$ cat src/rtl/hazard_pkg.sv
// Shared encodings for the pipeline hazard controller: forwarding selects,
// result-source codes and the memory-wait FSM states.
package hazard_pkg;

    localparam logic [1:0] FWD_RF   = 2'b00;
    localparam logic [1:0] FWD_W    = 2'b01;
    localparam logic [1:0] FWD_M    = 2'b10;

    localparam logic [1:0] RES_LOAD = 2'b01;

    typedef enum logic [1:0] {
        ST_RUN  = 2'd0,
        ST_WAIT = 2'd1,
        ST_ERR  = 2'd2
    } mem_state_e;

endpackage

$ cat src/rtl/forward_sel.sv
// Operand forwarding select for one E-stage source register; the M-stage
// producer has priority over the W-stage producer, and x0 never forwards.
module forward_sel
    import hazard_pkg::*;
(
    input  logic [4:0] RsE,
    input  logic [4:0] RdM,
    input  logic [4:0] RdW,
    input  logic       RegWriteM,
    input  logic       RegWriteW,
    output logic [1:0] sel
);

    always_comb begin
        sel = FWD_RF;
        if (RegWriteM && (RdM != 5'd0) && (RdM == RsE)) begin
            sel = FWD_M;
        end else if (RegWriteW && (RdW != 5'd0) && (RdW == RsE)) begin
            sel = FWD_W;
        end
    end

endmodule

$ cat src/rtl/hazard_controller.sv
// Hazard and sequencing controller for the 5-stage pipeline: stall/flush
// generation, E-stage forwarding, memory-wait/timeout FSM and perf counters.
module hazard_controller
    import hazard_pkg::*;
#(
    parameter int MEM_TIMEOUT = 16,
    parameter int CNT_W       = 16
) (
    input  logic             clk,
    input  logic             rst,
    input  logic [4:0]       Rs1D,
    input  logic [4:0]       Rs2D,
    input  logic [4:0]       Rs1E,
    input  logic [4:0]       Rs2E,
    input  logic [4:0]       RdE,
    input  logic [1:0]       ResultSrcE,
    input  logic [4:0]       RdM,
    input  logic [4:0]       RdW,
    input  logic             RegWriteM,
    input  logic             RegWriteW,
    input  logic             PCSrcE,
    input  logic             MemReqM,
    input  logic             MemReadyM,
    output logic             StallF,
    output logic             StallD,
    output logic             StallE,
    output logic             StallM,
    output logic             FlushD,
    output logic             FlushE,
    output logic             FlushW,
    output logic [1:0]       ForwardAE,
    output logic [1:0]       ForwardBE,
    output logic             mem_err,
    output logic [CNT_W-1:0] stall_cycles,
    output logic [CNT_W-1:0] flush_events
);

    localparam int WCNT_W = $clog2(MEM_TIMEOUT + 1);

    mem_state_e        state_q, state_d;
    logic [WCNT_W-1:0] wait_cnt_q, wait_cnt_d;
    logic [CNT_W-1:0]  stall_cnt_q, stall_cnt_d;
    logic [CNT_W-1:0]  flush_cnt_q, flush_cnt_d;

    logic       mem_wait;
    logic       load_use;
    logic       in_err;
    logic       branch_flush;
    logic [1:0] fwd_a, fwd_b;

    forward_sel u_fwd_a (
        .RsE       (Rs1E),
        .RdM       (RdM),
        .RdW       (RdW),
        .RegWriteM (RegWriteM),
        .RegWriteW (RegWriteW),
        .sel       (fwd_a)
    );

    forward_sel u_fwd_b (
        .RsE       (Rs2E),
        .RdM       (RdM),
        .RdW       (RdW),
        .RegWriteM (RegWriteM),
        .RegWriteW (RegWriteW),
        .sel       (fwd_b)
    );

    assign ForwardAE = rst ? FWD_RF : fwd_a;
    assign ForwardBE = rst ? FWD_RF : fwd_b;

    assign mem_wait = MemReqM && !MemReadyM;
    assign load_use = (ResultSrcE == RES_LOAD) && (RdE != 5'd0) &&
                      ((RdE == Rs1D) || (RdE == Rs2D));
    assign in_err   = (state_q == ST_ERR);

    // Priority: ERR > memory wait > taken branch > load-use.
    always_comb begin
        StallF       = 1'b0;
        StallD       = 1'b0;
        StallE       = 1'b0;
        StallM       = 1'b0;
        FlushD       = 1'b0;
        FlushE       = 1'b0;
        FlushW       = 1'b0;
        branch_flush = 1'b0;
        if (!rst) begin
            if (in_err || mem_wait) begin
                StallF = 1'b1;
                StallD = 1'b1;
                StallE = 1'b1;
                StallM = 1'b1;
                FlushW = 1'b1;
            end else if (PCSrcE) begin
                FlushD       = 1'b1;
                FlushE       = 1'b1;
                branch_flush = 1'b1;
            end else if (load_use) begin
                StallF = 1'b1;
                StallD = 1'b1;
                FlushE = 1'b1;
            end
        end
    end

    // WAIT only tracks the timeout; the stall itself comes from mem_wait.
    always_comb begin
        state_d    = state_q;
        wait_cnt_d = wait_cnt_q;
        case (state_q)
            ST_RUN: begin
                if (mem_wait) begin
                    state_d    = ST_WAIT;
                    wait_cnt_d = WCNT_W'(1);
                end
            end
            ST_WAIT: begin
                if (MemReadyM || !MemReqM) begin
                    state_d    = ST_RUN;
                    wait_cnt_d = '0;
                end else if (wait_cnt_q == WCNT_W'(MEM_TIMEOUT - 1)) begin
                    state_d = ST_ERR;
                end else begin
                    wait_cnt_d = wait_cnt_q + 1'b1;
                end
            end
            ST_ERR: begin
                state_d = ST_ERR;
            end
            default: begin
                state_d    = ST_RUN;
                wait_cnt_d = '0;
            end
        endcase
    end

    always_comb begin
        stall_cnt_d = stall_cnt_q;
        flush_cnt_d = flush_cnt_q;
        if (StallF && (stall_cnt_q != '1)) begin
            stall_cnt_d = stall_cnt_q + 1'b1;
        end
        if (branch_flush && (flush_cnt_q != '1)) begin
            flush_cnt_d = flush_cnt_q + 1'b1;
        end
    end

    always_ff @(posedge clk) begin
        if (rst) begin
            state_q     <= ST_RUN;
            wait_cnt_q  <= '0;
            stall_cnt_q <= '0;
            flush_cnt_q <= '0;
        end else begin
            state_q     <= state_d;
            wait_cnt_q  <= wait_cnt_d;
            stall_cnt_q <= stall_cnt_d;
            flush_cnt_q <= flush_cnt_d;
        end
    end

    assign mem_err      = in_err;
    assign stall_cycles = stall_cnt_q;
    assign flush_events = flush_cnt_q;

endmodule

$ cat config.mk
export PLATFORM = ihp-sg13g2
export DESIGN_NAME = hazard_controller
export DESIGN_NICKNAME = d
export VERILOG_FILES = /design/src/rtl/hazard_pkg.sv /design/src/rtl/forward_sel.sv /design/src/rtl/hazard_controller.sv
export SDC_FILE = /design/constraint.sdc
export NUM_CORES = 1
export LEC_CHECK = 0
export BUFFER_PORTS_ARGS = -buffer_cell sg13g2_buf_2
export CAP_MARGIN = 20
export CORE_AREA = 35 35 131 124
export DETAILED_ROUTE_END_ITERATION = 8
export DIE_AREA = 0 0 166 159
export PLACE_DENSITY = 0.86
export REMOVE_ABC_BUFFERS = 1
export SLEW_MARGIN = 25
export SYNTH_ARGS = -nofsm -noshare
export SYNTH_HDL_FRONTEND = slang
export SYNTH_SLANG_ARGS = --single-unit
$ cat constraint.sdc
create_clock -name clk -period 2.1 [get_ports clk]
set_input_delay 0.21 -clock clk [delete_from_list [all_inputs] [get_ports clk]]
set_output_delay 0.21 -clock clk [all_outputs]
set_load 0.01 [all_outputs]
==> run_results.csv, run 1 <==
group,metric,value,unit
power_and_ir_drop,cell_internal_pwr,1.23,mW
yosys,syn_area,4550,um2
timing,slew_viol_final,0,
drt,dr.first_iter.drc_count,113,
outcome,outcome,"completed",
cts,hold_buffers,0,
floorplan,num_io_pins,88,
cts,cts_resized,0,
timing,max_freq,610,MHz
yosys,yosys.area.top_type_share,0.420,
power_and_ir_drop,p_comb_frac,0.089,
finish,drive_gt1_frac,0.245,
floorplan,fp.dieW,166,um
yosys,synth_cell_types,33,
cts,cts_tree,"built",
timing,setup_viol,0,
power_and_ir_drop,seqPwrFrac,0.694,
power_and_ir_drop,power_density,256,nW/um2
cts,cts-htree-levels,3,
timing,max-slew-margin-rel,0.838,
floorplan,taps,0,
timing,fin_tns_setup,0,ps
placement,place.detailed.hpwl,9.30,mm
global_routing,antenna_found_initial,0,
yosys,synthCells,293,
cts,root_buffer,"buf_4",
floorplan,die_h,159,um
global_routing,grt_max_degree,9,
setup_path,critPathLaunch,"RdE[4]",
yosys,synth_area_leaders,"dfrbpq_1, xor2_1, nor2_1, nand3_1, xnor2_1",
drt,drtPass1Iterations,4,
finish,layout.cells.non_filler,425,
setup_path,criticalPathCategory,"in2out",
drt,num_vias,2274,
drt,drc,0,
drt,dr_wl_metal4,129,um
placement,place_congestion,0.507,
setup_path,start_kind,"primary input",
yosys,yosysSeqAreaShare,0.420,
timing,drv_fanout,0,
drt,ant_nets,0,
finish,synthToLayoutAreaGrowth,25.5,%
finish,multi_input_area,2420,um2
placement,portBuffers,87,
placement,placedCellCount,415,
timing,worst_pin_slew,407,ps
power_and_ir_drop,p_switching,233,uW
job,cap_violations,0,
global_routing,grt_pass1_vias,2278,
drt,dr_wl_metal3,4.04,mm
yosys,yosys_warnings,1,
cts,cts_setup_buffers,0,
cts,cts_buffers,9,
setup_path,crit_fanout,8,
timing,hold_viol,0,
finish,register_area,1910,um2
floorplan,placementRows,22,
finish,final_util,0.719,
placement,place_area,5580,um2
timing,fin_crit_sh,0.780,
cts,clockBufferDepth,2,
yosys,synth_commonest_cells,"dfrbpq_1, nor2_1, xor2_1",
power_and_ir_drop,p_leak,166,nW
setup_path,crit_arrival,1430,ps
floorplan,start_util,0.573,
power_and_ir_drop,ir_worst_vdd,2.10,mV
drt,drt-metal2-wl,6.64,mm
yosys,syn_area_per_cell,15.5,um2
drt,wl_per_cell,25.5,um
drt,vias_per_cell,5.35,
global_routing,track_usage,0.0535,
timing,rsz0062_at_grt,"false",
finish,n_antenna_cell,0,
floorplan,coreArea,7940,um2
timing,period_minus_slack,1640,ps
cts,clock-sinks,39,
cts,clk_pin_slew_worst_paths,40,ps
floorplan,dieArea,26400,um2
drt,wirelength,10.8,mm
yosys,synthFlopType,"dfrbpq_1",
hold_path,hp-class,"in2reg",
setup_path,rr_startpoint,"stall_cycles[1]$_SDFFE_PP0P_",
setup_path,required,1890,ps
global_routing,grt_pass1_wl,15.8,mm
cts,clock_latency,230,ps
timing,whs,212,ps
setup_path,rrSetupSlack,590,ps
power_and_ir_drop,switching_share,0.159,
finish,fin_nets,470,
finish,fill_cells,396,
timing,fin_skew,4.18,ps
setup_path,endpoint_kind,"output port",
yosys,ys_seq_elements,39,
finish,fin_area,5710,um2
global_routing,grt_overflow,0,
power_and_ir_drop,power_frac_clock,0.216,
hold_path,hold_start,"rst",
yosys,yosysTopAreaCell,"dfrbpq_1",
registers in the layout (all words and copies together) (netlist names):
register / flops
stall_cycles: 16
flush_events: 16
wait_cnt_q: 5
state_q: 2
cell families (layout without fill, tap and decap cells):
logic type	Yosys count	count (layout)	synth area share
muxes	6	6	0.0239
AOI/OAI and AO/OA	38	38	0.0861
buffers and inverters	29	123	0.0466
DFF	39	39	0.420
other	1	39	0.00159
xor gates and xnor gates	42	42	0.134
and+or+nand+nor	138	138	0.288
path summary, 6_finish.rpt:
path,end,cells after the start
worst max-delay path,StallD,8
worst min-delay path,stall_cycles[0]$_SDFFE_PP0P_,2
worst max register to register,stall_cycles[10]$_SDFFE_PP0P_,6
worst min register to register,state_q[0]$_SDFFE_PP0P_,1
worst max-delay path, stage by stage:
cell,delay [ps]
buf_2,80
xor2_1,110
nor3_1,120
a22oi_1,140
o21ai_1,290
buf_1,240
and2_1,150
buf_2,90
per-layer routing:
layer | share of wire | GRT usage
Metal5 | 0.0027 | 0
Metal4 | 0.012 | 0
Metal3 | 0.37 | 0.0774
Metal2 | 0.61 | 0.144
metrics by stage:
step                      power (mW)  worst slack, ps
final                           1.46              462
after global routing            1.51              378
after CTS                       1.47              482
after detailed placement        1.16              457
after global placement          1.15              517
after floorplan                 1.09              665
cell usage in the layout (no fill, tap or decap), types with 11 or more instances in the layout:
cell type | Yosys | routed
inv_1 | 16 | 17
nand4_1 | 11 | 11
xor2_1 | 29 | 29
buf_2 | 2 | 87
nor3_1 | 12 | 12
a21oi_1 | 16 | 16
xnor2_1 | 13 | 13
nand3_1 | 25 | 25
nor2_1 | 39 | 39
dfrbpq_1 | 39 | 39
tiehi | 1 | 39
area by class of cell:
| type | count | share of cell area |
|---|---|---|
| sequential | 39 | 0.334 |
| clock inverter | 1 | 0.000953 |
| clock buffer | 9 | 0.0229 |
| multi-input combinational | 224 | 0.424 |
| tie | 39 | 0.0496 |
| timing repair buffer | 96 | 0.150 |
| inverter | 17 | 0.0184 |
power by group through the flow:
stage | sequential [mW] | clock, mW | combinational (mW)
2_1_floorplan | 1.03 | 0 | 0.0614
3_3_place_gp | 1.03 | 0 | 0.125
3_5_place_dp | 1.03 | 0 | 0.129
4_1_cts | 1.01 | 0.326 | 0.130
5_1_grt | 1.01 | 0.352 | 0.143
6_report | 1.01 | 0.316 | 0.131
(Power assumes the default switching activity.)
==> inputs of run 2 (changes only) <==
Settings changed: ABC_AREA from default to 1, CORE_AREA 35 35 131 124 to 35 35 139 132, DIE_AREA 0 0 166 159 to 0 0 174 167, PLACE_DENSITY 0.86 to 0.77.
Clock period 2.1 ns to 1.43 ns, I/O delays scaled along.
==> run 2 against run 1 <==
The run now ends with setup timing unresolved. Critical path depth is 6 higher. Die area is 10% higher. Sequential cell count stayed put. First-iteration DRC count is 0.88% lower. Non-clock buffer count is 62 higher. Critical endpoint is now flush_events[4]$_SDFFE_PP0P_.
==> run_results.csv, run 2 <==
group,metric,value,unit
setup_path,crit_arrival,1620,ps
floorplan,placementRows,24,
timing,fin_ws,-79.4,ps
setup_path,criticalPathCategory,"reg2reg",
power_and_ir_drop,power_density,349,nW/um2
global_routing,grt_pass1_vias,2668,
yosys,synth_area_leaders,"dfrbpq_1, nand2_1, nor2_1, a21oi_1, xor2_1",
placement,place_congestion,0.594,
outcome,outcome,"finished with violations",
drt,ant_nets,0,
timing,hold_viol,0,
finish,n_antenna_cell,0,
timing,fin_tns_setup,-564,ps
cts,clock-sinks,39,
yosys,yosys.area.top_type_share,0.419,
timing,drv_fanout,0,
yosys,synthCells,338,
floorplan,dieArea,29100,um2
setup_path,crit_chain,"nand3_1, nor2b_2, nand3_1, nor2b_1, nand2_2, nor2_2, nand2_2, nor3_2, nand2b_1, nand2_2, buf_8, nor2b_2, nor2_1, nor3_2",
floorplan,taps,0,
timing,slew_viol_final,0,
yosys,synthFlopType,"dfrbpq_1",
cts,cts_buffers,9,
finish,layout_common_cells,"buf_2, buf_1, inv_1, tiehi, dfrbpq_1",
finish,synthToLayoutAreaGrowth,42.3,%
timing,fin_crit_sh,1.06,
placement,pre_cts_ws,-85.9,ps
outcome,violations,"setup timing",
cts,clockBufferDepth,2,
job,cap_violations,0,
hold_path,holdPathStages,4,
setup_path,path_common_cell,"nand2_2",
floorplan,die_h,167,um
drt,vias_per_cell,4.94,
setup_path,worst_path_max_delay_cell,"dfrbpq_1",
setup_path,start_kind,"register",
floorplan,fp.dieW,174,um
finish,fin_nets,578,
timing,fin_skew,6.78,ps
drt,dr_wl_metal4,185,um
cts,hold_buffers,0,
drt,wl_per_cell,22.5,um
setup_path,critPathLaunch,"flush_events[2]$_SDFFE_PP0P_",
yosys,yosysTopAreaCell,"dfrbpq_1",
yosys,syn_area_per_cell,13.5,um2
cts,cts_tree,"built",
yosys,ys_seq_elements,39,
drt,dr_wl_metal3,5.70,mm
yosys,yosysSeqAreaShare,0.419,
setup_path,crit_fanout,6,
power_and_ir_drop,p_leak,217,nW
setup_path,rr_startpoint,"flush_events[2]$_SDFFE_PP0P_",
yosys,synth_commonest_cells,"nand2_1, nor2_1, inv_1",
hold_path,hold_path_end,"state_q[0]$_SDFFE_PP0P_",
placement,place.detailed.hpwl,9.53,mm
setup_path,rr_worst_depth,14,
power_and_ir_drop,ir_worst_vdd,5.05,mV
yosys,synth_cell_types,24,
cts,cts-htree-levels,3,
drt,num_vias,2634,
placement,portBuffers,87,
timing,max_freq,662,MHz
cts,clk_pin_slew_worst_paths,40,ps
drt,drtPass1Iterations,4,
floorplan,coreArea,9410,um2
timing,max-slew-margin-rel,0.912,
finish,final_util,0.690,
timing,whs,146,ps
yosys,synth.most_common_cell,"nand2_1",
drt,dr.first_iter.drc_count,112,
setup_path,endpoint_kind,"register",
timing,rsz0062_at_grt,"true",
setup_path,required,1540,ps
hold_path,hold_start,"MemReadyM",
cts,clock_latency,230,ps
floorplan,num_io_pins,88,
setup_path,r2r_end,"flush_events[4]$_SDFFE_PP0P_",
floorplan,start_util,0.485,
global_routing,grt_overflow,0,
timing,setup_viol,18,
yosys,yosys_warnings,1,
drt,drc,0,
drt,wirelength,12.0,mm
setup_path,worst_path_largest_cell_delay,190,ps
global_routing,grt_max_degree,9,
global_routing,track_usage,0.0536,
hold_path,hp-class,"in2reg",
finish,drive_gt1_frac,0.319,
drt,drt-metal2-wl,6.08,mm
timing,worst_pin_slew,220,ps
finish,mostFrequentLayoutCell,"buf_2",
timing,period_minus_slack,1510,ps
setup_path,rrSetupSlack,-80,ps
power_and_ir_drop,total_power,2.27,mW
cts,root_buffer,"buf_4",
global_routing,antenna_found_initial,0,
global_routing,grt_pass1_wl,17.6,mm
yosys,syn_area,4560,um2
run 2: worst max path at each step:
stage | to | slack (ps) | depth (start not counted)
3_5_place_dp | flush_events[9]$_SDFFE_PP0P_ | -90 | 13
6_report | flush_events[4]$_SDFFE_PP0P_ | -80 | 14
5_1_grt | flush_events[4]$_SDFFE_PP0P_ | -210 | 14
2_1_floorplan | stall_cycles[1]$_SDFFE_PP0P_ | -310 | 11
4_1_cts | stall_cycles[7]$_SDFFE_PP0P_ | 3 | 11
3_3_place_gp | flush_events[9]$_SDFFE_PP0P_ | -50 | 13
run 2: area by class of cell:
type	instances	area [um2]
clock buffer	9	131
clock inverter	1	5.44
fill	476	2910
inverter	42	243
multi-input combinational	245	2520
sequential	39	1910
tie	39	283
timing repair buffer	158	1400
run 2: timing repair:
| action | CTS | global route |
|---|---|---|
| pin swaps | 1 | 14 |
| endpoints found under the hold margin | 0 | 0 |
| endpoints found under the setup margin | 25 | 35 |
| setup buffers | 15 | 19 |
| gates cloned | 0 | 0 |
| gates resized for setup | 6 | 57 |
run 2: power breakdown:
part           total [mW]  switching [mW]  internal [mW]
Sequential           1.51          0.0112           1.50
Combinational       0.272           0.148          0.125
Clock               0.484           0.251          0.233
run 2: metrics by stage:
| stage | std cells | cell area (um2) |
|---|---|---|
| final | 533 | 6490 |
| after floorplan | 365 | 4720 |
| after CTS | 519 | 6140 |
| after detailed placement | 494 | 5880 |
| after global placement | 494 | 5880 |
| after global routing | 533 | 6490 |
run 2: cell families after synthesis:
family / count (synthesis) / synth area share
buffers and inverters: 53 / 0.0779
AO/OA/AOI/OAI: 44 / 0.0875
flip-flops: 39 / 0.419
AND/OR/NAND/NOR: 168 / 0.309
XOR/XNOR: 33 / 0.105
other: 1 / 0.00159
run 2: worst max-delay path: cells and delay by family, from the launching register on:
| family | cells | cell delay (ps) |
|---|---|---|
| DFF | 1 | 190 |
| and+or+nand+nor | 13 | 1090 |
| buffers and inverters | 1 | 90 |
run 2: routing by layer:
metal   vias to the layer above  track usage  share of wire
Metal2                     1128        0.122           0.51
Metal3                       36       0.0954           0.48
Metal1                     1470            -              -
Metal5                        -            0              0
Metal4                        0            0          0.015
==> inputs of run 3 (changes only) <==
Settings changed: CAP_MARGIN 20 to default, SKIP_LAST_GASP from default to 1.
==> run 3 against run 2 <==
The flow still finishes with violations (setup timing). Largest cell class unchanged. Critical path depth decreased by 1. Critical path type unchanged. Clock-buffer cell count unchanged. Sequential cell count unchanged. Die area unchanged. First-iteration DRC count decreased by 6.3%. Non-clock buffer count unchanged. Critical endpoint is now flush_events[3]$_SDFFE_PP0P_. Global-route usage unchanged.
==> run_results.csv, run 3 (synthesis gave the netlist of run 2 again) <==
group,metric,value,unit
outcome,outcome,"finished with violations",
outcome,violations,"setup timing",
timing,drv_fanout,0,
cts,root_buffer,"buf_4",
timing,setup_viol,18,
drt,wirelength,12.2,mm
global_routing,grt_pass1_wl,17.6,mm
timing,worst_pin_slew,220,ps
drt,drtPass1Iterations,4,
global_routing,grt_overflow,0,
floorplan,fp.dieW,174,um
cts,cts_tree,"built",
floorplan,num_io_pins,88,
drt,highest_layer,"Metal5",
setup_path,rr_startpoint,"flush_events[2]$_SDFFE_PP0P_",
timing,max_freq,648,MHz
floorplan,placementRows,24,
placement,place.detailed.hpwl,9.53,mm
timing,fin_skew,6.69,ps
setup_path,crit_fanout,6,
drt,dr.first_iter.drc_count,105,
cts,clk_pin_slew_worst_paths,40,ps
timing,max-slew-margin-rel,0.912,
cts,cts-htree-levels,3,
floorplan,taps,0,
global_routing,grt_max_degree,9,
cts,cts_buffers,9,
finish,final_util,0.688,
finish,fill_cells,478,
setup_path,start_kind,"register",
finish,register_area,1910,um2
timing,rsz0062_at_grt,"true",
drt,wl_per_cell,22.8,um
global_routing,track_usage,0.0536,
timing,slew_viol_final,0,
power_and_ir_drop,power_density,350,nW/um2
cts,clock-sinks,39,
cts,clock_latency,230,ps
hold_path,holdPathStages,4,
drt,drt-metal2-wl,6.19,mm
setup_path,endpoint_kind,"register",
job,cap_violations,0,
finish,multi_input_area,2510,um2
finish,n_antenna_cell,0,
finish,layout_common_cells,"buf_2, buf_1, inv_1, tiehi, dfrbpq_1",
timing,fin_tns_setup,-683,ps
drt,drc,0,
drt,vias_per_cell,5.00,
cts,hold_buffers,0,
drt,ant_nets,0,
placement,place_congestion,0.594,
drt,dr_wl_metal4,235,um
cts,clockBufferDepth,2,
power_and_ir_drop,ir_worst_vdd,5.05,mV
setup_path,critPathLaunch,"flush_events[2]$_SDFFE_PP0P_",
placement,portBuffers,87,
global_routing,antenna_found_initial,0,
finish,fin_nets,578,
timing,fin_ws,-112,ps
drt,num_vias,2667,
drt,dr_wl_metal3,5.73,mm
global_routing,grt_pass1_vias,2668,
setup_path,rr_worst_depth,13,
setup_path,required,1510,ps
floorplan,start_util,0.485,
timing,period_minus_slack,1540,ps
timing,fin_crit_sh,1.08,
power_and_ir_drop,p_leak,218,nW
timing,hold_viol,0,
setup_path,crit_arrival,1620,ps
floorplan,coreArea,9410,um2
floorplan,dieArea,29100,um2
setup_path,criticalPathCategory,"reg2reg",
finish,drive_gt1_frac,0.310,
floorplan,die_h,167,um
hold_path,hp-class,"in2reg",
finish,synthToLayoutAreaGrowth,41.9,%
hold_path,hold_start,"MemReadyM",
finish,mostFrequentLayoutCell,"buf_2",
-- run 3: area by class of cell --
class	count	share of cell area
clock buffer	9	0.0202
clock inverter	1	0.000841
inverter	42	0.0375
multi-input combinational	245	0.387
sequential	39	0.295
tie	39	0.0437
timing repair buffer	158	0.215
-- run 3: critical path, stage by stage (launching register included) --
cell	delay, ps
dfrbpq_1	190
nand3_1	120
nor2b_2	80
nand3_1	100
nor2b_1	90
nand2_2	80
nor2_2	90
nand2_2	70
nor3_2	110
nand2b_1	100
nand2_2	80
buf_8	100
nor2b_2	40
nor3_1	140
-- run 3: through the flow --
step	hold WS (ps)	setup WS, ps	power (mW)	instance area, um2	std cells
finish	149	-112	2.26	6480	533
global placement	274	-49.3	1.77	5880	494
global route	143	-247	2.36	6480	533
floorplan	196	-309	1.65	4720	365
CTS	131	3.44	2.26	6140	519
detailed placement	276	-85.9	1.78	5880	494
-- run 3: final timing paths --
kind	slack [ps]	endpoint
max	-110	flush_events[3]$_SDFFE_PP0P_
min	150	state_q[0]$_SDFFE_PP0P_
min reg2reg	290	wait_cnt_q[4]$_SDFFE_PP0P_
max reg2reg	-110	flush_events[3]$_SDFFE_PP0P_
-- run 3: timing repair --
item,CTS,global route
endpoints found under the setup margin,25,35
gates cloned,0,0
pin swaps,1,14
gates resized for setup,6,52
setup buffers,15,19
-- run 3: layer usage --
metal,global-route usage,vias up
Metal1,-,1470
Metal2,0.122,1151
Metal3,0.0954,44
Metal4,0,2
Metal5,0,-
-- run 3: power breakdown --
group | internal, mW | switching, mW
registers | 1.50 | 0.0113
logic | 0.124 | 0.148
clock network | 0.233 | 0.248
total | 1.86 | 0.407
